<file path="src/rtl/multi_command_unit.sv">
`default_nettype none
// +----------------------------------------------------------------------------+
// | Module   : multi_command_unit                                              |
// | Purpose  : Round-robin command receiver. Arbitrates NUM_CH AXI4-Stream     |
// |            command pipes onto one registered valid/ready output tagged     |
// |            with the source channel; ends when all channels send FINISH.    |
// | Options  : CMD_TIMEOUT_EN - builds the idle watchdog (TIMEOUT_CYCLES).     |
// | Revision : 1.0 - initial release                                           |
// +----------------------------------------------------------------------------+
module multi_command_unit #(
   parameter int NUM_CH         = 4,
   parameter int DATA_W         = 32,
   parameter int CMD_W          = 4,
   parameter int TIMEOUT_CYCLES = 65536,
   localparam int CH_W          = $clog2(NUM_CH)
) (
   input  logic                     clk,
   input  logic                     rst_n,
   input  logic                     start,
   output logic                     done,
   input  logic [NUM_CH*DATA_W-1:0] pipe_tdata,
   input  logic [NUM_CH-1:0]        pipe_tvalid,
   output logic [NUM_CH-1:0]        pipe_tready,
   output logic [CMD_W-1:0]         cmd,
   output logic [CH_W-1:0]          cmd_ch,
   output logic                     cmd_valid,
   input  logic                     cmd_ready,
   output logic                     proto_err,
   output logic                     timeout
);

   localparam logic [CMD_W-1:0]  c_comm_nop    = '0;
   localparam logic [CMD_W-1:0]  c_comm_finish = '1;
   localparam logic [NUM_CH-1:0] c_all_fin     = '1;
   localparam logic [CH_W-1:0]   c_rr_init     = CH_W'(NUM_CH - 1);

   typedef enum logic [1:0] {
      S_IDLE  = 2'd0,
      S_RUN   = 2'd1,
      S_DRAIN = 2'd2
   } state_t;

   state_t              r_state;
   state_t              w_state_next;
   logic [NUM_CH-1:0]   r_fin_mask;
   logic [NUM_CH-1:0]   w_fin_mask_next;
   logic [CH_W-1:0]     r_rr;
   logic [CMD_W-1:0]    r_cmd;
   logic [CH_W-1:0]     r_cmd_ch;
   logic                r_cmd_valid;
   logic                r_proto_err;
   logic                r_timeout;

   logic [CMD_W-1:0]    w_ch_cmd [NUM_CH];
   logic [NUM_CH-1:0]   w_eligible;
   logic                w_grant_found;
   logic [CH_W-1:0]     w_grant_idx;
   logic [NUM_CH-1:0]   w_grant_onehot;
   logic [CMD_W-1:0]    w_grant_cmd;
   logic                w_free;
   logic                w_accept;
   logic                w_load;
   logic                w_sink_hit;
   logic                w_wd_fire;

   // Command field of each channel; upper data bits carry no meaning here.
   for (genvar gi = 0; gi < NUM_CH; gi++) begin : g_ch
      assign w_ch_cmd[gi] = pipe_tdata[gi*DATA_W +: CMD_W];
   end

   assign w_eligible     = pipe_tvalid & ~r_fin_mask;
   assign w_free         = !r_cmd_valid || cmd_ready;
   assign w_grant_cmd    = w_ch_cmd[w_grant_idx];
   assign w_grant_onehot = {{(NUM_CH-1){1'b0}}, 1'b1} << w_grant_idx;
   assign w_accept       = (r_state == S_RUN) && w_free && w_grant_found;
   assign w_load         = w_accept && (w_grant_cmd != c_comm_nop);
   assign w_sink_hit     = (r_state == S_RUN) && (|(pipe_tvalid & r_fin_mask));

   // Round-robin search from rr+1; scanning far-to-near lets the nearest win.
   always_comb begin
      int v_idx;
      v_idx         = 0;
      w_grant_found = 1'b0;
      w_grant_idx   = '0;
      for (int k = NUM_CH; k >= 1; k--) begin
         v_idx = (int'(r_rr) + k) % NUM_CH;
         if (w_eligible[v_idx[CH_W-1:0]]) begin
            w_grant_found = 1'b1;
            w_grant_idx   = v_idx[CH_W-1:0];
         end
      end
   end

   // Finish mask seen by the next cycle: accepted FINISH or watchdog expiry.
   always_comb begin
      w_fin_mask_next = r_fin_mask;
      if (w_accept && (w_grant_cmd == c_comm_finish)) begin
         w_fin_mask_next = w_fin_mask_next | w_grant_onehot;
      end
      if (w_wd_fire) begin
         w_fin_mask_next = c_all_fin;
      end
   end

`ifdef CMD_TIMEOUT_EN
   localparam int c_wd_w = $clog2(TIMEOUT_CYCLES + 1);
   logic [c_wd_w-1:0] r_wd_cnt;

   // Idle watchdog: counts RUN cycles without any accepted word.
   always_ff @(posedge clk) begin
      if (!rst_n || (r_state != S_RUN) || w_accept || w_sink_hit) begin
         r_wd_cnt <= '0;
      end else begin
         r_wd_cnt <= r_wd_cnt + 1'b1;
      end
   end

   assign w_wd_fire = (r_state == S_RUN) && !w_accept && !w_sink_hit &&
                      (r_wd_cnt == c_wd_w'(TIMEOUT_CYCLES - 1));
`else
   assign w_wd_fire = 1'b0;
`endif

   // State register.
   always_ff @(posedge clk) begin
      if (!rst_n) begin
         r_state <= S_IDLE;
      end else begin
         r_state <= w_state_next;
      end
   end

   // Next-state and per-channel ready; finished channels always sink words.
   always_comb begin
      w_state_next = r_state;
      pipe_tready  = '0;
      case (r_state)
         S_IDLE: begin
            if (start) w_state_next = S_RUN;
         end
         S_RUN: begin
            pipe_tready = r_fin_mask;
            if (w_free && w_grant_found) pipe_tready[w_grant_idx] = 1'b1;
            if (w_fin_mask_next == c_all_fin) w_state_next = S_DRAIN;
         end
         S_DRAIN: begin
            if (!r_cmd_valid || cmd_ready) w_state_next = S_IDLE;
         end
         default: w_state_next = S_IDLE;
      endcase
   end

   // Datapath: output slot, finish tracking, rr pointer and sticky flags.
   always_ff @(posedge clk) begin
      if (!rst_n) begin
         r_fin_mask  <= '0;
         r_rr        <= c_rr_init;
         r_cmd       <= '0;
         r_cmd_ch    <= '0;
         r_cmd_valid <= 1'b0;
         r_proto_err <= 1'b0;
         r_timeout   <= 1'b0;
      end else begin
         if ((r_state == S_IDLE) && start) begin
            r_fin_mask  <= '0;
            r_rr        <= c_rr_init;
            r_proto_err <= 1'b0;
            r_timeout   <= 1'b0;
         end else begin
            r_fin_mask <= w_fin_mask_next;
            if (w_accept)   r_rr        <= w_grant_idx;
            if (w_sink_hit) r_proto_err <= 1'b1;
            if (w_wd_fire)  r_timeout   <= 1'b1;
         end
         if (w_load) begin
            r_cmd       <= w_grant_cmd;
            r_cmd_ch    <= w_grant_idx;
            r_cmd_valid <= 1'b1;
         end else if (r_cmd_valid && cmd_ready) begin
            r_cmd_valid <= 1'b0;
         end
      end
   end

   assign done      = (r_state == S_IDLE);
   assign cmd       = r_cmd;
   assign cmd_ch    = r_cmd_ch;
   assign cmd_valid = r_cmd_valid;
   assign proto_err = r_proto_err;
   assign timeout   = r_timeout;

endmodule
`default_nettype wire

</file>
<file path="config.mk">
export PLATFORM = ihp-sg13g2
export DESIGN_NAME = multi_command_unit
export DESIGN_NICKNAME = d
export VERILOG_FILES = /design/src/rtl/multi_command_unit.sv
export SDC_FILE = /design/constraint.sdc
export NUM_CORES = 1
export LEC_CHECK = 0
export ABC_AREA = 1
export BUFFER_PORTS_ARGS = -buffer_cell sg13g2_buf_2
export CAP_MARGIN = 15
export CELL_PAD_IN_SITES_DETAIL_PLACEMENT = 1
export CELL_PAD_IN_SITES_GLOBAL_PLACEMENT = 2
export CORE_MARGIN = 25
export CORE_UTILIZATION = 16
export DETAILED_ROUTE_END_ITERATION = 7
export GPL_TIMING_DRIVEN = 0
export PLACE_DENSITY = 0.88
export SLEW_MARGIN = 10
export SYNTH_ARGS = -nofsm -noshare
export SYNTH_HDL_FRONTEND = slang
export SYNTH_SLANG_ARGS = --single-unit
</file>
<file path="constraint.sdc">
create_clock -name clk -period 1.7 [get_ports clk]
set_input_delay 0.17 -clock clk [delete_from_list [all_inputs] [get_ports clk]]
set_output_delay 0.17 -clock clk [all_outputs]
set_load 0.02 [all_outputs]
</file>
==> metrics.cfg <==
[status]
status=finished, violations left
violations=setup timing

[route]
ant_nets=0
vias_per_cell=5.07
wl_um=6320
wl_per_cell_um=23.9
dr.pass1.iters=4
vias=1343
drtIter0Drc=41
drc_errors=0

[clock_network]
cts_max_level=2
clock_path_buffers=2
clkLatencyLatePin_ns=0.19
numCtsBuffers=5
root_buffer=buf_4
path_clk_slew_ns=0.04
clkSinkCount=16
cts_tree=done

[setup_path]
crit_path_start_kind=register
crit_start=r_rr[0]$_SDFFE_PP1P_
path_class=reg2reg
cp.arrival_ns=1.97
crit_required_ns=1.77
reg2reg_depth=20
timing.rr.start=r_rr[0]$_SDFFE_PP1P_
cp_max_fo=7
r2r-end=r_state[0]$_SDFFE_PN0P_
reg2reg_slack_ns=-0.19
endpoint_kind=register
endpoint=r_state[0]$_SDFFE_PN0P_

[global_route]
grt_antenna_before_repair=0
grt_pass1_vias=1461
globalRouteOverflowTotal=0
grt_usage=0.0306
grt_max_degree=9
grt_pass1_wl_um=9480

[place]
post-dp-hpwl_um=4890
place_inst=228
gp_congestion=0.508
port_buffers=36
place_area_sq_um=2590

[min_path]
min-delay-start=rst_n
hold_depth=3
hold_class=in2reg

[run]
maxCapViolations=0

[floorplanning]
dieArea_sq_um=27500
row_count=30
ioPinCount=150
dieHeight_um=166
coreArea_sq_um=13100
die_w_um=166
well_tap_count=0
start_util=0.165

[finish]
area_delta_synth_final_pct=41.6
final_common_cell=buf_2
antennaDiodeCount=0
fin_util=0.233
finalInstanceArea_sq_um=3050
final_cell_count_no_fill=265
final_cell_mix=buf_2 (39), buf_1 (27), nand2_2 (22)
fin_nets=403
drive_gt1_frac=0.389

[yosys]
syn-cell-area_sq_um=2150
synth_cell_types=23
ys_seq_area_frac=0.364
synth.area.top_cells=dfrbpq_1 (36%), nand2_1 (11%), nand3_1 (8.0%)
netlist.area_leader.share=0.364
yosysWarnings=1
synth_cells=177
yosys.area.top_type=dfrbpq_1
avgSynthCellArea_sq_um=12.2
ys_ff_latch=16

[sta]
setup_viol=11
post-route-min-period_ns=1.89
final_hold_viol_count=0
post-route-period-util=1.11
drv_fanout=0
finalClockSkew_ns=0.00635
slew_headroom=0.894
rsz0062_at_grt=true
hold_slack_ns=0.185
worst_pin_slew_ns=0.266
fin_ws_ns=-0.192
timing.fmax_mhz=528
fin_setup_tns_ns=-1.25
slew_viol_final=0

[power]
clkPwrFrac=0.176
sequentialPowerShare=0.485
power.internal_w=0.000809
cellPowerDensity_nw_per_um2=372
ir_drop_mv=2.04
total_leakage_power_nw=608
p_sw_frac=0.285
p_switching_w=0.000322
p_comb_frac=0.339

-- per-layer routing --
layer   global-route usage  vias to the layer above  wire length, um
Metal1                   -                      736                -
Metal3              0.0503                       15             2770
Metal4                   0                        0               73
Metal5                   0                        -                0
Metal2              0.0748                      592             3480
-- layout make-up --
type	instances	area [sq um]
fillers	1040	10000
tie cells	17	123
clock buffers	5	72.6
plain buffers	2	14.5
flip-flops and latches	16	787
repair buffers	68	611
multi-input cells	130	1260
inverters	27	174
-- sequential cells by signal, summed over array words and instances (netlist names) --
name	flops
r_state	2
cmd	4
r_fin_mask	4
proto_err	1
cmd_valid	1
cmd_ch	2
r_rr	2
-- worst min path at each step --
stage	to	slack [ns]
after detailed placement	cmd_ch[0]$_SDFFE_PN0P_	0.29
after global placement	cmd_ch[0]$_SDFFE_PN0P_	0.28
after CTS	cmd_ch[0]$_SDFFE_PN0P_	0.19
after global routing	r_state[0]$_SDFFE_PN0P_	0.20
after floorplan	cmd[0]$_SDFFE_PN0P_	0.26
final	cmd_ch[0]$_SDFFE_PN0P_	0.19
-- per-stage QoR --
step                worst slack (ns)  total power, W
floorplan                     0.0436        0.000745
global placement              -0.343        0.000833
detailed placement            -0.375        0.000839
CTS                           -0.175         0.00109
global route                  -0.372         0.00120
finish                        -0.192         0.00113
-- power groups by stage --
| stage | clock network, W | registers, W | logic, W |
|---|---|---|---|
| floorplan | 0 | 0.000562 | 0.000183 |
| global placement | 0 | 0.000553 | 0.000280 |
| detailed placement | 0 | 0.000553 | 0.000285 |
| CTS | 0.000203 | 0.000549 | 0.000339 |
| global route | 0.000219 | 0.000551 | 0.000425 |
| finish | 0.000200 | 0.000549 | 0.000384 |
-- worst max-delay path, cell delays in order (launching register included) --
cell and delay (ns):
dfrbpq_2 0.25, xnor2_1 0.12, buf_1 0.10, a21oi_2 0.04
nor2_2 0.07, nand2_2 0.08, nand3_1 0.09, nand3_1 0.12
buf_4 0.12, inv_1 0.04, nand2_1 0.06, nand2_2 0.05
nor2_2 0.05, nor2_2 0.09, nand3_1 0.14, nand2_1 0.07
nand2_2 0.06, nor2_2 0.09, nor2b_1 0.05, nor2b_1 0.06
nor2b_1 0.04
-- synthesized netlist by cell type --
cell type  number
dfrbpq_1       16
nor2_2          5
a21oi_1        14
buf_1           2
inv_4           1
a221oi_1        1
nand2_2        11
o21ai_1        16
nor2b_2         2
nand2_1        32
nand2b_2        1
nand4_1         1
nor2_1         10
nand3_1        19
or2_2           1
nor2b_1        12
inv_2           6
xnor2_1         1
tielo           1
inv_1          20
nand2b_1        1
a21oi_2         3
tiehi           1
-- cells by family after synthesis --
| family | Yosys count | share of synthesized area |
|---|---|---|
| other | 2 | 0.00675 |
| AO/OA/AOI/OAI | 34 | 0.153 |
| buffers and inverters | 29 | 0.0826 |
| AND/OR/NAND/NOR | 95 | 0.386 |
| flip-flops | 16 | 0.364 |
| XOR/XNOR | 1 | 0.00675 |
-- repair_timing --
action | CTS | global route
resized for setup | 9 | 23
gates cloned | 0 | 0
setup buffers | 24 | 12
pin swaps | 19 | 24
hold endpoints to repair | 0 | 0
hold buffers | 0 | 0
setup endpoints to repair | 16 | 16
Power figures use the tool's default switching activity.
